`src/rtl/mem_arb_pkg.sv`:
```
// Shared encodings for the unified-memory port arbiter.
// The state/grant constants are plain localparams so that older code can keep using them.
package mem_arb_pkg;

  localparam logic [1:0] IDLE  = 2'b00;
  localparam logic [1:0] ISSUE = 2'b01;
  localparam logic [1:0] WAIT  = 2'b10;
  localparam logic [1:0] DONE  = 2'b11;

  localparam logic GNT_IF = 1'b0;
  localparam logic GNT_DM = 1'b1;

  localparam int CNT_W = 4;

  // Attributes of the access currently in flight, latched at grant.
  typedef struct packed {
    logic gnt;
    logic wr;
    logic err;
  } accFlags_t;

endpackage

```
`src/rtl/mem_port_arbiter_lat_counter.sv`:
```
// Loadable down-counter that times the fixed memory latency.
// It holds at zero instead of wrapping, so a stray dec cannot restart a wait.
module lat_counter
  import mem_arb_pkg::*;
(
  input  logic             clk,
  input  logic             rst,
  input  logic             load,
  input  logic [CNT_W-1:0] loadVal,
  input  logic             dec,
  output logic             zero
);

  logic [CNT_W-1:0] countReg;

  always_ff @(posedge clk or negedge rst) begin
    if (!rst) begin
      countReg <= '0;
    end else if (load) begin
      countReg <= loadVal;
    end else if (dec && (countReg != '0)) begin
      countReg <= countReg - 1'b1;
    end
  end

  assign zero = (countReg == '0);

endmodule

```
`src/rtl/mem_port_arbiter.sv`:
```
// Shares one fixed-latency single-port memory between instruction fetch and data access.
// Only one access is in flight at a time; data requests win over fetches.
module mem_port_arbiter
  import mem_arb_pkg::*;
#(
  parameter int ADDR_W  = 16,
  parameter int DATA_W  = 16,
  parameter int MEM_LAT = 4
) (
  input  logic              clk,
  input  logic              rst,
  input  logic              if_req,
  input  logic [ADDR_W-1:0] if_addr,
  output logic [DATA_W-1:0] if_rdata,
  output logic              if_done,
  output logic              if_stall,
  input  logic              dm_req,
  input  logic              dm_wr,
  input  logic [ADDR_W-1:0] dm_addr,
  input  logic [DATA_W-1:0] dm_wdata,
  output logic [DATA_W-1:0] dm_rdata,
  output logic              dm_done,
  output logic              dm_stall,
  output logic              dm_err,
  input  logic              halt,
  output logic              halt_ack,
  output logic              mem_en,
  output logic              mem_wr,
  output logic [ADDR_W-1:0] mem_addr,
  output logic [DATA_W-1:0] mem_wdata,
  input  logic [DATA_W-1:0] mem_rdata
);

  localparam logic [CNT_W-1:0] LAT_LOAD = CNT_W'(MEM_LAT - 1);

  logic [1:0]        stateReg, stateNext;
  accFlags_t         flagsReg;
  logic [ADDR_W-1:0] addrReg;
  logic [DATA_W-1:0] wdataReg;
  logic [DATA_W-1:0] ifRdataReg, dmRdataReg;
  logic              haltSeenReg;
  logic              cntZero;
  logic              ifEligible, startAcc;
  logic              isIssue, isWait, isDone, captureNow;

  // Once halt has been seen, fetches are frozen so the final memory dump sees no traffic.
  assign ifEligible = if_req & ~haltSeenReg;
  assign startAcc   = (stateReg == IDLE) & (dm_req | ifEligible);
  assign isIssue    = (stateReg == ISSUE);
  assign isWait     = (stateReg == WAIT);
  assign isDone     = (stateReg == DONE);
  assign captureNow = isWait & cntZero;

  always_comb begin
    stateNext = stateReg;
    case (stateReg)
      IDLE: begin
        if (dm_req) begin
          stateNext = dm_addr[0] ? DONE : ISSUE;
        end else if (ifEligible) begin
          stateNext = ISSUE;
        end
      end
      ISSUE:   stateNext = WAIT;
      WAIT:    stateNext = cntZero ? DONE : WAIT;
      default: stateNext = IDLE;
    endcase
  end

  always_ff @(posedge clk or negedge rst) begin
    if (!rst) begin
      stateReg    <= IDLE;
      flagsReg    <= '0;
      addrReg     <= '0;
      wdataReg    <= '0;
      haltSeenReg <= 1'b0;
    end else begin
      stateReg <= stateNext;
      if (halt) begin
        haltSeenReg <= 1'b1;
      end
      if (startAcc) begin
        flagsReg.gnt <= dm_req ? GNT_DM : GNT_IF;
        flagsReg.wr  <= dm_req & dm_wr;
        flagsReg.err <= dm_req & dm_addr[0];
        addrReg      <= dm_req ? dm_addr : if_addr;
        wdataReg     <= dm_req ? dm_wdata : '0;
      end
    end
  end

  // Read data is captured on the last WAIT cycle and held until the next capture.
  always_ff @(posedge clk or negedge rst) begin
    if (!rst) begin
      ifRdataReg <= '0;
      dmRdataReg <= '0;
    end else if (captureNow) begin
      if (flagsReg.gnt == GNT_IF) begin
        ifRdataReg <= mem_rdata;
      end else if (!flagsReg.wr) begin
        dmRdataReg <= mem_rdata;
      end
    end
  end

  lat_counter uLatCounter (
    .clk     (clk),
    .rst     (rst),
    .load    (isIssue),
    .loadVal (LAT_LOAD),
    .dec     (isWait),
    .zero    (cntZero)
  );

  assign mem_en    = isIssue;
  assign mem_wr    = isIssue & flagsReg.wr;
  assign mem_addr  = isIssue ? addrReg : '0;
  assign mem_wdata = isIssue ? wdataReg : '0;

  assign if_done  = isDone & (flagsReg.gnt == GNT_IF);
  assign dm_done  = isDone & (flagsReg.gnt == GNT_DM);
  assign dm_err   = isDone & flagsReg.err;
  assign if_rdata = ifRdataReg;
  assign dm_rdata = dmRdataReg;

  // Stalls are forced low during reset so every output reads zero while rst is held.
  assign if_stall = rst & if_req & ~if_done;
  assign dm_stall = rst & dm_req & ~dm_done;
  assign halt_ack = haltSeenReg & (stateReg == IDLE);

endmodule

```
`config.mk`:
```
export PLATFORM = asap7
export DESIGN_NAME = mem_port_arbiter
export DESIGN_NICKNAME = d
export VERILOG_FILES = /design/src/rtl/mem_arb_pkg.sv /design/src/rtl/mem_port_arbiter_lat_counter.sv /design/src/rtl/mem_port_arbiter.sv
export SDC_FILE = /design/constraint.sdc
export NUM_CORES = 1
export LEC_CHECK = 0
export BUFFER_PORTS_ARGS = -buffer_cell BUFx2_ASAP7_75t_R
export CELL_PAD_IN_SITES_DETAIL_PLACEMENT = 2
export CELL_PAD_IN_SITES_GLOBAL_PLACEMENT = 2
export CORE_UTILIZATION = 27
export CORNER = TC
export CTS_CLUSTER_SIZE = 30
export DETAILED_ROUTE_END_ITERATION = 7
export GPL_TIMING_DRIVEN = 0
export PLACE_DENSITY_LB_ADDON = 0.2
export SYNTH_ARGS = -nofsm -noshare
export SYNTH_HDL_FRONTEND = slang
export SYNTH_SLANG_ARGS = --single-unit
```
`constraint.sdc`:
```
# times in ps, capacitances in fF
create_clock -name clk -period 300 [get_ports clk]
set_input_delay 30 -clock clk [delete_from_list [all_inputs] [get_ports clk]]
set_output_delay 30 -clock clk [all_outputs]
set_load 1 [all_outputs]
```
`asap7_excerpts/config.mk`:
```
# From asap7/config.mk (excerpt)
# The design's config.mk overrides what is set with ?=.
export DONT_USE_CELLS          = *x1p*_ASAP7* *xp*_ASAP7*
export DONT_USE_CELLS          += SDF* ICG*
export MIN_ROUTING_LAYER       ?= M2
export MIN_CLK_ROUTING_LAYER   ?= M4
export MAX_ROUTING_LAYER       ?= M7
```
`asap7_excerpts/tech.lef`:
```
# From asap7/lef/asap7_tech_1x_201209.lef (excerpt)
LAYER M1
  TYPE ROUTING ;
  DIRECTION VERTICAL ;
  PITCH 0.036 ;
  WIDTH 0.018 ;
END M1
LAYER M2
  TYPE ROUTING ;
  DIRECTION HORIZONTAL ;
  WIDTH 0.018 ;
  PITCH 0.045 0.036 ;
END M2
LAYER M3
  TYPE ROUTING ;
  DIRECTION VERTICAL ;
  PITCH 0.036 ;
  WIDTH 0.018 ;
END M3
LAYER M4
  TYPE ROUTING ;
  DIRECTION HORIZONTAL ;
  PITCH 0.048 ;
  WIDTH 0.024 ;
END M4
LAYER M5
  TYPE ROUTING ;
  DIRECTION VERTICAL ;
  PITCH 0.048 ;
  WIDTH 0.024 ;
END M5
LAYER M6
  TYPE ROUTING ;
  DIRECTION HORIZONTAL ;
  PITCH 0.064 ;
  WIDTH 0.032 ;
END M6
LAYER M7
  TYPE ROUTING ;
  DIRECTION VERTICAL ;
  PITCH 0.064 ;
  WIDTH 0.032 ;
  TYPE ROUTING ;
  DIRECTION VERTICAL ;
END M7
# From asap7/lef/asap7sc7p5t_28_R_1x_220121a.lef (excerpt)
SITE asap7sc7p5t
  CLASS CORE ;
  SIZE 0.054 BY 0.270 ;
END asap7sc7p5t
```
`asap7_excerpts/setRC.tcl`:
```
# From asap7/setRC.tcl (excerpt)
# Resistance in kohm and capacitance in fF, per um of wire. Final timing uses extracted values instead.
set_layer_rc -layer M2 -resistance 4.62311E-02 -capacitance 1.84542E-01
set_layer_rc -layer M3 -resistance 3.63251E-02 -capacitance 1.53955E-01
set_layer_rc -layer M4 -resistance 2.03083E-02 -capacitance 1.89434E-01
set_layer_rc -layer M5 -resistance 1.93005E-02 -capacitance 1.71593E-01
set_layer_rc -layer M6 -resistance 1.18619E-02 -capacitance 1.76146E-01
set_layer_rc -layer M7 -resistance 1.25311E-02 -capacitance 1.47030E-01
set_wire_rc -signal -resistance 3.23151E-02 -capacitance 1.73323E-01
set_wire_rc -clock -resistance 5.13971E-02 -capacitance 1.44549E-01
```
`asap7_excerpts/cells.lib`:
```
/* An excerpt, not the whole library; the values are those that the flow read. It holds, for a
   selection of cell families, the type with the most total area after synthesis (run 1). Some cells
   of the worst setup path after layout (run 1) are included. Delay tables are given for some arcs
   of that path. Further tables are examples, with their first few index points only. All files have
   the units and conditions of the first. Everything else is left out. */
/* asap7/lib/NLDM/asap7sc7p5t_AO_RVT_TT_nldm_211120.lib.gz */
library (asap7sc7p5t_AO_RVT_TT_nldm_211120) {
  delay_model : table_lookup;
  capacitive_load_unit (1,ff);
  leakage_power_unit : "1pW";
  time_unit : "1ps";
  voltage_unit : "1V";
  input_threshold_pct_fall : 50;
  input_threshold_pct_rise : 50;
  nom_temperature : 25;
  nom_voltage : 0.7;
  output_threshold_pct_fall : 50;
  output_threshold_pct_rise : 50;
  slew_lower_threshold_pct_fall : 10;
  slew_lower_threshold_pct_rise : 10;
  slew_upper_threshold_pct_fall : 90;
  slew_upper_threshold_pct_rise : 90;
  operating_conditions (PVT_0P7V_25C) {
    process : 1;
    temperature : 25;
    voltage : 0.7;
  }
  power_lut_template (power_template_7x7_x1) {
    variable_1 : input_transition_time;
    variable_2 : total_output_net_capacitance;
  }
  cell (AOI21x1_ASAP7_75t_R) {
    area : 0.11664;
    leakage_power () {
      value : 126.959;
    }
    pin (Y) {
      direction : output;
      function : "(!A1 * !B) + (!A2 * !B)";
      internal_power () {
        related_pin : "B";
        when : "(!A1 * !A2)";
        rise_power (power_template_7x7_x1) {
          index_1 ("5, 10, 20");
          index_2 ("0.36, 0.72, 1.44");
          values ( \
            "0.253657, 0.257604, 0.26242", \
            "0.247912, 0.252821, 0.257262", \
            "0.24765, 0.247589, 0.24913" \
          );
        }
      }
    }
    pin (A1) {
      direction : input;
      capacitance : 1.11252;
      rise_capacitance : 1.09883;
      fall_capacitance : 1.11252;
    }
    pin (A2) {
      direction : input;
      capacitance : 0.963289;
      rise_capacitance : 0.963289;
      fall_capacitance : 0.962465;
    }
    pin (B) {
      direction : input;
      capacitance : 1.13437;
      rise_capacitance : 1.13437;
      fall_capacitance : 1.1324;
    }
  }
}
/* asap7/lib/NLDM/asap7sc7p5t_INVBUF_RVT_TT_nldm_220122.lib.gz */
library (asap7sc7p5t_INVBUF_RVT_TT_nldm_211120) {
  lu_table_template (delay_template_7x7_x1) {
    variable_1 : input_net_transition;
    variable_2 : total_output_net_capacitance;
  }
  cell (BUFx6f_ASAP7_75t_R) {
    area : 0.1458;
    pin (Y) {
      direction : output;
      function : "A";
      timing () {
        related_pin : "A";
        timing_sense : positive_unate;
        timing_type : combinational;
        cell_fall (delay_template_7x7_x1) {
          index_1 ("5, 10, 20, 40, 80, 160, 320");
          index_2 ("2.88, 5.76, 11.52, 23.04, 46.08, 92.16, 184.32");
          values ( \
            "15.8558, 18.1043, 21.8641, 28.5753, 41.4033, 66.7055, 117.228", \
            "17.6858, 19.9362, 23.7036, 30.4251, 43.2495, 68.5685, 119.083", \
            "21.2604, 23.4789, 27.2467, 33.9522, 46.7578, 72.028, 122.543", \
            "27.2737, 29.6023, 33.501, 40.2615, 53.0502, 78.4474, 128.971", \
            "35.5785, 38.1133, 42.1747, 49.1103, 61.9839, 87.2891, 137.748", \
            "46.8189, 49.6562, 54.0969, 61.3466, 74.2953, 99.6163, 150.213", \
            "62.2754, 65.5446, 70.569, 78.3292, 91.6669, 116.761, 167" \
          );
        }
      }
    }
    pin (A) {
      direction : input;
      capacitance : 1.20287;
      rise_capacitance : 1.20169;
      fall_capacitance : 1.20287;
    }
  }
  cell (INVx1_ASAP7_75t_R) {
    area : 0.04374;
    leakage_power () {
      value : 51.1588;
    }
    pin (Y) {
      direction : output;
      function : "!A";
    }
    pin (A) {
      direction : input;
      capacitance : 0.619928;
      rise_capacitance : 0.619928;
      fall_capacitance : 0.619647;
    }
  }
}
/* asap7/lib/NLDM/asap7sc7p5t_SEQ_RVT_TT_nldm_220123.lib */
library (asap7sc7p5t_SEQ_RVT_TT_nldm_220123) {
  lu_table_template (delay_template_7x7) {
    variable_1 : input_net_transition;
    variable_2 : total_output_net_capacitance;
  }
  power_lut_template (passive_power_template_7x1) {
    variable_1 : input_transition_time;
  }
  cell (DFFASRHQNx1_ASAP7_75t_R) {
    area : 0.37908;
    leakage_power () {
      value : 288.555;
    }
    pin (QN) {
      direction : output;
      function : "IQN";
      timing () {
        related_pin : "CLK";
        timing_sense : non_unate;
        timing_type : rising_edge;
        cell_fall (delay_template_7x7) {
          index_1 ("5, 10, 20, 40, 80, 160, 320");
          index_2 ("0.72, 1.44, 2.88, 5.76, 11.52, 23.04, 46.08");
          values ( \
            "52.3163, 58.133, 67.2161, 80.6453, 102.26, 141.037, 216.121", \
            "54.0278, 59.8579, 68.9454, 82.3745, 103.994, 142.767, 217.848", \
            "57.3852, 63.2169, 72.3062, 85.7377, 107.359, 146.133, 221.215", \
            "63.0432, 68.8819, 77.9739, 91.4094, 113.046, 151.79, 226.828", \
            "71.2421, 77.1001, 86.1947, 99.6339, 121.274, 160.028, 235.072", \
            "82.509, 88.3227, 97.4044, 110.844, 132.466, 171.227, 246.26", \
            "97.6352, 103.419, 112.47, 125.896, 147.549, 186.348, 261.403" \
          );
        }
      }
    }
    pin (CLK) {
      direction : input;
      capacitance : 0.462899;
      rise_capacitance : 0.462899;
      fall_capacitance : 0.461096;
      internal_power () {
        when : "(!D * !RESETN * !SETN * !QN)";
        rise_power (passive_power_template_7x1) {
          index_1 ("5, 10, 20");
          values ( \
            "0.267014, 0.264108, 0.259228" \
          );
        }
      }
    }
    pin (D) {
      direction : input;
      capacitance : 0.561679;
      rise_capacitance : 0.561679;
      fall_capacitance : 0.558755;
    }
    pin (RESETN) {
      direction : input;
      capacitance : 0.73979;
      rise_capacitance : 0.73979;
      fall_capacitance : 0.737324;
    }
    pin (SETN) {
      direction : input;
      capacitance : 1.07945;
      rise_capacitance : 1.07724;
      fall_capacitance : 1.07945;
    }
    ff (IQN,IQNN) {
      clear : "!SETN";
      clocked_on : "CLK";
      next_state : "!D";
      preset : "!RESETN";
    }
  }
}
/* asap7/lib/NLDM/asap7sc7p5t_SIMPLE_RVT_TT_nldm_211120.lib.gz */
library (asap7sc7p5t_SIMPLE_RVT_TT_nldm_211120) {
  lu_table_template (delay_template_7x7_x1) {
    variable_1 : input_net_transition;
    variable_2 : total_output_net_capacitance;
  }
  cell (AND2x2_ASAP7_75t_R) {
    area : 0.08748;
    pin (Y) {
      direction : output;
      function : "(A * B)";
      timing () {
        related_pin : "B";
        timing_sense : positive_unate;
        timing_type : combinational;
        cell_fall (delay_template_7x7_x1) {
          index_1 ("5, 10, 20, 40, 80, 160, 320");
          index_2 ("1.44, 2.88, 5.76, 11.52, 23.04, 46.08, 92.16");
          values ( \
            "19.0076, 22.1021, 27.4, 37.0981, 55.9564, 93.4625, 168.359", \
            "20.6979, 23.8095, 29.1045, 38.8141, 57.6798, 95.1968, 170.106", \
            "24.3725, 27.4639, 32.7735, 42.4365, 61.305, 98.8263, 173.737", \
            "30.8326, 34.0313, 39.3245, 49.0644, 67.8802, 105.382, 180.273", \
            "39.9316, 43.3393, 48.9381, 58.8166, 77.7734, 115.191, 190.062", \
            "52.7046, 56.5145, 62.5248, 72.6568, 91.5942, 129.17, 203.843", \
            "70.514, 74.9035, 81.5415, 92.181, 111.274, 148.692, 223.792" \
          );
        }
      }
    }
    pin (A) {
      direction : input;
      capacitance : 0.483326;
      rise_capacitance : 0.483326;
      fall_capacitance : 0.470103;
    }
    pin (B) {
      direction : input;
      capacitance : 0.526322;
      rise_capacitance : 0.526025;
      fall_capacitance : 0.526322;
    }
  }
}
```
* The excerpt's cells in the synthesized netlist (run 1) *
cells by type
  cell              number  total area (um2)
  DFFASRHQNx1       74      28.052
  AOI21x1           33      3.849
  INVx1             74      3.237
  BUFx6f            4       0.583
  AND2x2            4       0.350
  other types (23)  186     17.904
  all cells         375     53.975

* Worst setup path after layout (run 1), arc by arc *
Loads are pin plus wire capacitance. Wire resistance can move a delay away from a plain table lookup.

start of the path
  kind = register to output
  clock arrival at the launching flip-flop = 62.7 ps

arcs
  cell         pins     edge in and out  wire delay to the input (ps)  input slew (ps)  fanout  load (fF)  cell delay (ps)
  DFFASRHQNx1  CLK->QN  rise->fall       0.0                           23.3             1       1.24       62.5
  BUFx6f       A->Y     fall->fall       0.1                           25.7             8       7.06       25.8
  AND2x2       A->Y     fall->fall       0.8                           13.7             4       3.04       26.5
  BUFx2        A->Y     fall->fall       0.1                           15.4             10      7.14       32.3
  AND2x2       B->Y     fall->fall       0.5                           30.1             1       0.72       26.0
  BUFx2        A->Y     fall->fall       0.1                           7.9              1       1.32       19.2

at the end point
  arrival = 256.6 ps
  required time = 270.0 ps
  setup slack = 13.4 ps

==> impl_metrics.env, run 1 <==
export IMPL_status="finished clean"
export IMPL_finalHoldViolations=0
export IMPL_ys_ff_latch=74
export IMPL_max_cap_viol_count=0
export IMPL_whs_path_depth=4
export IMPL_gr_usage_all_layers_pct=7.449
export IMPL_design_area_um2=79.05
export IMPL_drc=0
export IMPL_synth_area_leader_cell="DFFASRHQNx1"
export IMPL_cts_tree="built"
export IMPL_clkPwrFrac_pct=14.5
export IMPL_vias=4645
export IMPL_finalCritPeriodShare_pct=95.53
export IMPL_grt_start_max_net_pins=42
export IMPL_die_area_um2=260.4
export IMPL_avgSynthCellArea_um2=0.1439
export IMPL_ys_seq_area_share_pct=51.97
export IMPL_power_density_nw_per_um2=17670
export IMPL_grt_pass1_vias=4876
export IMPL_cts_clk_slew_worst_paths_ps=24
export IMPL_criticalPathCategory="register to output pin"
export IMPL_cts_root_buf="BUFx4"
export IMPL_setup_violations=0
export IMPL_diodes=0
export IMPL_cp_arrival_ps=257
export IMPL_fp_dieH_um=16.14
export IMPL_r2r_setup_slack_ps=24
export IMPL_clock_latency_ps=63
export IMPL_worst_r2r_path_depth=6
export IMPL_synthTopCellsByArea="DFFASRHQNx1, AOI21x1, INVx1"
export IMPL_m4_length_um=125
export IMPL_dp_hpwl_um=1124
export IMPL_postRouteAntennaNets=0
export IMPL_slew_headroom_pct=49.49
export IMPL_cts_buffer_depth=2
export IMPL_drv_slew=0
export IMPL_placed_cells=694
export IMPL_finalClockSkew_ps=3.863
export IMPL_syn_inst=375
export IMPL_required_ps=270
export IMPL_cp_end_kind="output pin"
export IMPL_area_delta_synth_final_pct=46.46
export IMPL_htreeDepth=3
export IMPL_routedWlPerCell_um=2.025
export IMPL_min_period_ps=286.6
export IMPL_ys_warnings_count=1
export IMPL_comb_power_share_pct=46.4
export IMPL_cp_start_kind="register"
export IMPL_switching_share_pct=36.96
export IMPL_tightest_slew_ps=161.6
export IMPL_ioPinCount=142
export IMPL_fin_setup_tns_ps=0
export IMPL_rsz0062_at_grt="false"
export IMPL_syn_area_um2=53.98
export IMPL_drive_gt1_share_pct=44.77
export IMPL_fin_util_pct=39.95
export IMPL_ff_latch_area_um2=28.05
export IMPL_hp_class="input pin to register"
export IMPL_ys_types=28
export IMPL_portBuffers=141
export IMPL_whs_ps=3.020
export IMPL_wl_m2_um=594
export IMPL_grt_ovfl_total=0
export IMPL_fin_nets=754
export IMPL_internal_power_uw=880.4
export IMPL_coreArea_um2=197.9
export IMPL_highest_layer="M5"
export IMPL_fmax_ghz=3.489
export IMPL_dpl_cell_area_um2=70.93
export IMPL_routed_wl_um=1604
export IMPL_synth_top_cell_area_share_pct=51.97
export IMPL_fillCellCount=1287
export IMPL_fin_ws_ps=13.40
export IMPL_cts_sinks=74
export IMPL_dp_slack_ps=32.33
export IMPL_drt_first_pass_iters=3
export IMPL_m3_wirelength_um=817
export IMPL_fp_row_count=52
export IMPL_finalNonFillerCells=792
export IMPL_drtIter0Drc=82
export IMPL_die_x_um=16.14
export IMPL_peakVddDrop_mv=3.330
export IMPL_via_per_inst=5.865
export IMPL_cts_buffers=9
export IMPL_leakagePower_nw=57.46
export IMPL_crit_fanout=10
export IMPL_multi_input_area_um2=20.12
export IMPL_grt_first_pass_wirelength_um=2476
export IMPL_p_switching_uw=516.2
export IMPL_seqPwrFrac_pct=39.0
export IMPL_initial_utilization_pct=27.28
export IMPL_gp_congestion=0.5352
export IMPL_finalPower_mw=1.397
## kinds of logic (layout without fill, tap and decap cells)
logic type	after synthesis	after routing	share of synthesized area [%]
flops	74	74	51.97
fa+ha+maj	1	1	0.2431
buf+inv	101	341	10.78
simple gates	87	87	14.48
other cells	1	74	0.08104
compound gates	111	111	22.45
## area by class of cell
type | instances | share of cell area, %
Clock buffer | 12 | 1.900
Buffer | 25 | 3.338
Tie cell | 74 | 4.094
Clock inverter | 3 | 0.3135
Tap cell | 104 | 3.836
Timing Repair Buffer | 227 | 21.47
Multi-Input combinational cell | 199 | 25.45
Inverter | 74 | 4.113
Sequential cell | 74 | 35.49
## layer usage
metal,up-vias,track usage (%)
M7,-,0
M6,0,0
M3,225,15.86
M5,0,2.680
M1,1769,-
M4,86,2.865
M2,2565,14.84
## state kept, by name, summed over array words and instances, names as in the netlist
signal and cells:
addrReg 16, dm_rdata 16, flagsReg 3, haltSeenReg 1
if_rdata 16, stateReg 2, uLatCounter.countReg 4, wdataReg 16
## synth_stat cells (all sizes together)
| cell type | count |
|---|---|
| AND2 | 6 |
| AND3 | 21 |
| AND4 | 2 |
| AND5 | 1 |
| AO21 | 37 |
| AO221 | 1 |
| AO32 | 19 |
| AOI21 | 33 |
| AOI211 | 1 |
| BUF | 27 |
| DFFASRHQN | 74 |
| INV | 74 |
| MAJ | 1 |
| NAND2 | 20 |
| NOR2 | 34 |
| OA21 | 1 |
| OA211 | 17 |
| OAI21 | 1 |
| OAI22 | 1 |
| OR2 | 2 |
| OR3 | 1 |
| TIEHI | 1 |
## power by group through the flow
stage	clock [mW]	sequential (mW)	combinational, mW
2_1_floorplan	0	0.542	0.446
5_1_grt	0.217	0.554	0.691
4_1_cts	0.208	0.546	0.648
6_report	0.203	0.545	0.649
3_3_place_gp	0	0.552	0.612
3_5_place_dp	0	0.555	0.621
## timing repair
| item | in CTS | in global routing |
|---|---|---|
| endpoints found under the setup margin | 20 | 13 |
| hold endpoints to repair | 92 | 28 |
| hold buffers | 56 | 26 |
| resized for setup | 10 | 1 |
| setup buffers | 1 | 2 |
## critical path: stages, from the launching register on
cell and delay [ps]:
DFFASRHQNx1 62, BUFx6f 26, AND2x2 27, BUFx2 32, AND2x2 26, BUFx2 19
## final timing paths
kind / start / endpoint
worst max-delay path: stateReg[1]$_DFFE_PN0P_ / halt_ack
min in group asynchronous: rst / dm_rdata[15]$_DFFE_PN0P_
worst min-delay path: if_addr[11] / addrReg[11]$_DFFE_PN0P_
worst min register to register: addrReg[12]$_DFFE_PN0P_ / addrReg[12]$_DFFE_PN0P_
worst max register to register: stateReg[0]$_DFFE_PN0P_ / if_rdata[12]$_DFFE_PN0P_
max in group asynchronous: rst / if_rdata[1]$_DFFE_PN0P_
## cell usage in the layout, fill, tap and decap left out, drive strengths merged, types with 2 or more instances in the layout
cell	instances
OR2	2
AOI21	33
NOR2	34
NAND2	20
AND2	6
DFFASRHQN	74
AND4	2
AO32	19
AND3	21
TIEHI	74
OA211	17
INV	77
BUF	264
AO21	37
No activity file was read; power rests on OpenSTA's default activity.
==> inputs of run 2 (changes only) <==
--- a/config.mk
+++ b/config.mk
@@ -6,8 +6,8 @@
 export NUM_CORES = 1
 export LEC_CHECK = 0
 export BUFFER_PORTS_ARGS = -buffer_cell BUFx2_ASAP7_75t_R
-export CELL_PAD_IN_SITES_DETAIL_PLACEMENT = 2
-export CELL_PAD_IN_SITES_GLOBAL_PLACEMENT = 2
+export CELL_PAD_IN_SITES_DETAIL_PLACEMENT = 1
+export CELL_PAD_IN_SITES_GLOBAL_PLACEMENT = 1
 export CORE_UTILIZATION = 27
 export CORNER = TC
 export CTS_CLUSTER_SIZE = 30
==> run 2 against run 1 <==
Net effect:
- total power down 0.38%
- clock power about the same
- first-iteration DRC count shrank 13%
- critical path depth unchanged
- non-clock buffer count down 18
- routed wire length is 7.1% lower
- critical path type unchanged
- largest cell class unchanged
==> impl_metrics.env, run 2 (synthesis gave the netlist of run 1 again) <==
export IMPL_status="finished clean"
export IMPL_finalCritPeriodShare_pct=96.64
export IMPL_gp_congestion=0.5336
export IMPL_leakagePower_nw=56.58
export IMPL_drc=0
export IMPL_grt_first_pass_wirelength_um=2335
export IMPL_dpl_cell_area_um2=71.12
export IMPL_grt_pass1_vias=4661
export IMPL_path_cells="BUFx6f > AND2x2 > BUFx2 > AND2x2 > BUFx2"
export IMPL_coreArea_um2=197.9
export IMPL_finalHoldViolations=0
export IMPL_design_area_um2=77.87
export IMPL_fin_ws_ps=10.07
export IMPL_cp_end_kind="output pin"
export IMPL_crit_family="buffers and inverters"
export IMPL_worst_path_buf_inv=3
export IMPL_fin_nets=736
export IMPL_finalPower_mw=1.391
export IMPL_diodes=0
export IMPL_layout_common_cells="BUFx2, DFFASRHQNx1, TIEHIx1, INVx1, NOR2x1"
export IMPL_drv_slew=0
export IMPL_routed_wl_um=1490
export IMPL_peakVddDrop_mv=3.262
export IMPL_routedWlPerCell_um=1.925
export IMPL_postRouteAntennaNets=0
export IMPL_ioPinCount=142
export IMPL_vias=4466
export IMPL_criticalPathCategory="register to output pin"
export IMPL_fin_setup_tns_ps=0
export IMPL_finalClockSkew_ps=4.069
export IMPL_drt_first_pass_iters=4
export IMPL_clock_latency_ps=63
export IMPL_cts_buffer_depth=2
export IMPL_setup_violations=0
export IMPL_hp_class="input pin to register"
export IMPL_crit_fanout=10
export IMPL_cts_root_buf="BUFx4"
export IMPL_die_area_um2=260.4
export IMPL_cp_start_kind="register"
export IMPL_cp_arrival_ps=260
export IMPL_cts_clk_slew_worst_paths_ps=23
export IMPL_fp_row_count=52
export IMPL_dp_slack_ps=30.27
export IMPL_dp_hpwl_um=1091
export IMPL_fmax_ghz=3.449
export IMPL_rsz0062_at_grt="false"
export IMPL_fin_util_pct=39.35
export IMPL_cts_buffers=9
export IMPL_layout_cells_most_common="BUFx2"
export IMPL_htreeDepth=3
export IMPL_fp_dieH_um=16.14
export IMPL_placed_cells=695
export IMPL_area_delta_synth_final_pct=44.27
export IMPL_slew_headroom_pct=76.05
export IMPL_drtIter0Drc=71
export IMPL_fillCellCount=1276
export IMPL_cts_tree="built"
export IMPL_finalNonFillerCells=774
export IMPL_cpPeakStageDelay_ps=67
export IMPL_min_period_ps=289.9
export IMPL_die_x_um=16.14
export IMPL_required_ps=270
export IMPL_drive_gt1_share_pct=43.28
export IMPL_tightest_slew_ps=76.64
export IMPL_portBuffers=141
export IMPL_grt_ovfl_total=0
export IMPL_gr_usage_all_layers_pct=7.040
export IMPL_grt_start_max_net_pins=28
export IMPL_initial_utilization_pct=27.28
export IMPL_whs_ps=2.273
export IMPL_max_cap_viol_count=0
export IMPL_critPathSlowestCell="DFFASRHQNx1"
export IMPL_power_density_nw_per_um2=17870
export IMPL_via_per_inst=5.770
export IMPL_cts_sinks=74
==> run 2: cell types whose count changed in the layout (fill, tap and decap cells not counted), sizes merged <==
| cell | change |
|---|---|
| INV | -2 |
| BUF | -16 |
==> run 2: final timing paths <==
kind                                               from                       end  slack (ps)  depth (start not counted)
worst max-delay path            stateReg[1]$_DFFE_PN0P_                  halt_ack          10                          5
worst min-delay path                         dm_addr[2]    addrReg[2]$_DFFE_PN0P_           2                          4
worst max register to register  stateReg[1]$_DFFE_PN0P_   addrReg[12]$_DFFE_PN0P_          25                          7
worst min register to register  addrReg[11]$_DFFE_PN0P_   addrReg[11]$_DFFE_PN0P_          59                          1
max in group asynchronous                           rst   wdataReg[8]$_DFFE_PN0P_         228                          5
min in group asynchronous                           rst  if_rdata[12]$_DFFE_PN0P_          11                          4
==> run 2: worst min-delay path, delay by kind of cell <==
family / cells / cell delay (ps)
compound gates: 2 / 32
buf+inv: 2 / 21
==> run 2: layer usage <==
metal	global-route usage, %	wire length (µm)	up-vias
M1	-	-	1733
M2	15.50	601	2414
M3	13.82	704	249
M4	2.685	122	70
M5	2.493	61	0
M6	0	0	0
M7	0	0	-
==> run 2: what timing repair did <==
item,in CTS,in global routing
setup endpoints to repair,20,15
setup buffers,1,5
hold buffers,42,18
gates resized for setup,9,1
endpoints found under the hold margin,79,30
cloned,0,1
==> run 2: layout make-up <==
cell class	instances	area [µm²]	area share [%]
Inverter	74	3.251	4.175
Tie cell	74	3.237	4.157
Timing Repair Buffer	209	15.82	20.31
Buffer	25	2.639	3.389
Tap cell	104	3.033	3.894
Clock inverter	1	0.07290	0.09362
Multi-Input combinational cell	199	20.12	25.84
Clock buffer	14	1.648	2.116
Sequential cell	74	28.05	36.02
==> run 2: where the power goes <==
part	internal, mW	leakage, nW	switching [mW]	total [mW]
logic	0.329	41.8	0.317	0.646
registers	0.456	12.6	0.0886	0.545
clock network	0.101	2.14	0.0996	0.200
==> inputs of run 3 (changes only) <==
--- a/config.mk
+++ b/config.mk
@@ -13,6 +13,7 @@
 export CTS_CLUSTER_SIZE = 30
 export DETAILED_ROUTE_END_ITERATION = 7
 export GPL_TIMING_DRIVEN = 0
+export HOLD_SLACK_MARGIN = 15.0
 export PLACE_DENSITY_LB_ADDON = 0.2
 export SYNTH_ARGS = -nofsm -noshare
 export SYNTH_HDL_FRONTEND = slang
==> run 3 against run 2 <==
Net effect:
- design area up 4.4%
- utilization up 1.7 points
- critical path type unchanged
- combinational power up 3%
- largest cell class unchanged
- sequential share of layout area down 1.5 points
- die area unchanged
==> impl_metrics.env, run 3 (synthesis gave the netlist of run 1 again) <==
export IMPL_leakagePower_nw=60.42
export IMPL_fmax_ghz=3.451
export IMPL_via_per_inst=5.697
export IMPL_drtIter0Drc=72
export IMPL_grt_ovfl_total=0
export IMPL_grt_pass1_vias=5028
export IMPL_min_period_ps=289.8
export IMPL_grt_start_max_net_pins=28
export IMPL_finalNonFillerCells=821
export IMPL_crit_fanout=10
export IMPL_layout_common_cells="BUFx2, DFFASRHQNx1, TIEHIx1, INVx1, NOR2x1"
export IMPL_reg2reg_to="addrReg[14]$_DFFE_PN0P_"
export IMPL_routed_wl_um=1519
export IMPL_status="finished clean"
export IMPL_slew_headroom_pct=59.69
export IMPL_portBuffers=141
export IMPL_fin_nets=783
export IMPL_max_cap_viol_count=0
export IMPL_worst_r2r_path_depth=7
export IMPL_whs_path_depth=5
export IMPL_cts_buffer_depth=2
export IMPL_finalHoldViolations=0
export IMPL_finalCritPeriodShare_pct=96.58
export IMPL_ioPinCount=142
export IMPL_cts_clk_slew_worst_paths_ps=24
export IMPL_peakVddDrop_mv=3.273
export IMPL_hp_class="input pin to register"
export IMPL_drive_gt1_share_pct=47.00
export IMPL_routedWlPerCell_um=1.850
export IMPL_min_to="addrReg[6]$_DFFE_PN0P_"
export IMPL_fillCellCount=1311
export IMPL_die_area_um2=260.4
export IMPL_drv_slew=0
export IMPL_cts_root_buf="BUFx4"
export IMPL_coreArea_um2=197.9
export IMPL_setup_violations=0
export IMPL_htreeDepth=3
export IMPL_design_area_um2=81.30
export IMPL_cp_start_kind="register"
export IMPL_initial_utilization_pct=27.28
export IMPL_postRouteAntennaNets=0
export IMPL_cts_tree="built"
export IMPL_r2r_setup_slack_ps=23
export IMPL_required_ps=270
export IMPL_criticalPathCategory="register to output pin"
export IMPL_fin_setup_tns_ps=0
export IMPL_placed_cells=695
export IMPL_cts_sinks=74
export IMPL_dpl_cell_area_um2=71.12
export IMPL_vias=4677
export IMPL_cp_end_kind="output pin"
export IMPL_gr_usage_all_layers_pct=7.265
export IMPL_reg2reg_from="stateReg[1]$_DFFE_PN0P_"
export IMPL_rsz0062_at_grt="false"
export IMPL_cp_arrival_ps=260
export IMPL_finalPower_mw=1.408
export IMPL_dp_hpwl_um=1091
export IMPL_fp_row_count=52
export IMPL_fp_dieH_um=16.14
export IMPL_drc=0
export IMPL_cts_buffers=9
export IMPL_area_delta_synth_final_pct=50.62
export IMPL_finalClockSkew_ps=4.022
export IMPL_clock_latency_ps=63
export IMPL_die_x_um=16.14
export IMPL_layout_cells_most_common="BUFx2"
export IMPL_drt_first_pass_iters=3
export IMPL_power_density_nw_per_um2=17320
export IMPL_gp_congestion=0.5336
export IMPL_grt_first_pass_wirelength_um=2429
export IMPL_tightest_slew_ps=129.0
export IMPL_diodes=0
export IMPL_hold_start="if_addr[6]"
export IMPL_whs_ps=18.29
## run 3: how the worst max path moves through the flow
stage / startpoint / end / slack (ps) / cells after the start
floorplan: uLatCounter.countReg[2]$_DFFE_PN0P_ / dm_rdata[10]$_DFFE_PN0P_ / 57 / 6
global placement: rst / dm_stall / -29 / 3
detailed placement: rst / dm_stall / 30 / 5
CTS: stateReg[0]$_DFFE_PN0P_ / mem_wdata[14] / 3 / 6
global route: stateReg[1]$_DFFE_PN0P_ / halt_ack / 0.1 / 5
finish: stateReg[1]$_DFFE_PN0P_ / halt_ack / 10 / 5
## run 3: final cells by class
class	count	area [µm²]	share of cell area, %
Sequential cell	74	28.05	34.50
Multi-Input combinational cell	199	20.12	24.75
Timing Repair Buffer	256	19.25	23.67
Inverter	74	3.251	3.999
Tie cell	74	3.237	3.981
Tap cell	104	3.033	3.730
Buffer	25	2.639	3.246
Clock buffer	14	1.648	2.027
Clock inverter	1	0.07290	0.08967
## run 3: per-stage QoR
step           util (%)  setup slack (ps)
6_report          41.08             10.25
3_5_place_dp      35.94             30.27
3_3_place_gp      35.62            -28.60
2_1_floorplan         -             56.66
5_1_grt           41.08            0.1035
4_1_cts           40.89             3.163
## run 3: critical path: stages, from the launching register on
cell and delay, ps:
DFFASRHQNx1 67, BUFx6f 26, AND2x2 26, BUFx2 31, AND2x2 26, BUFx2 19
## run 3: what timing repair did
action                                 in CTS  in global routing
endpoints found under the hold margin      94                  0
setup buffers                               1                  5
hold buffers                              106                  0
gates cloned                                0                  1
gates resized for setup                     9                  1
setup endpoints to repair                  20                 14
## run 3: per-layer routing
| metal | GRT usage (%) | wire, µm | up-vias |
|---|---|---|---|
| M3 | 14.63 | 736 | 262 |
| M4 | 2.640 | 120 | 66 |
| M7 | 0 | 0 | - |
| M2 | 15.66 | 601 | 2522 |
| M6 | 0 | 0 | 0 |
| M5 | 2.586 | 61 | 0 |
| M1 | - | - | 1827 |
## run 3: where the power goes
group | internal [mW] | switching, mW
registers | 0.456 | 0.0886
logic | 0.341 | 0.322
clock network | 0.101 | 0.0997
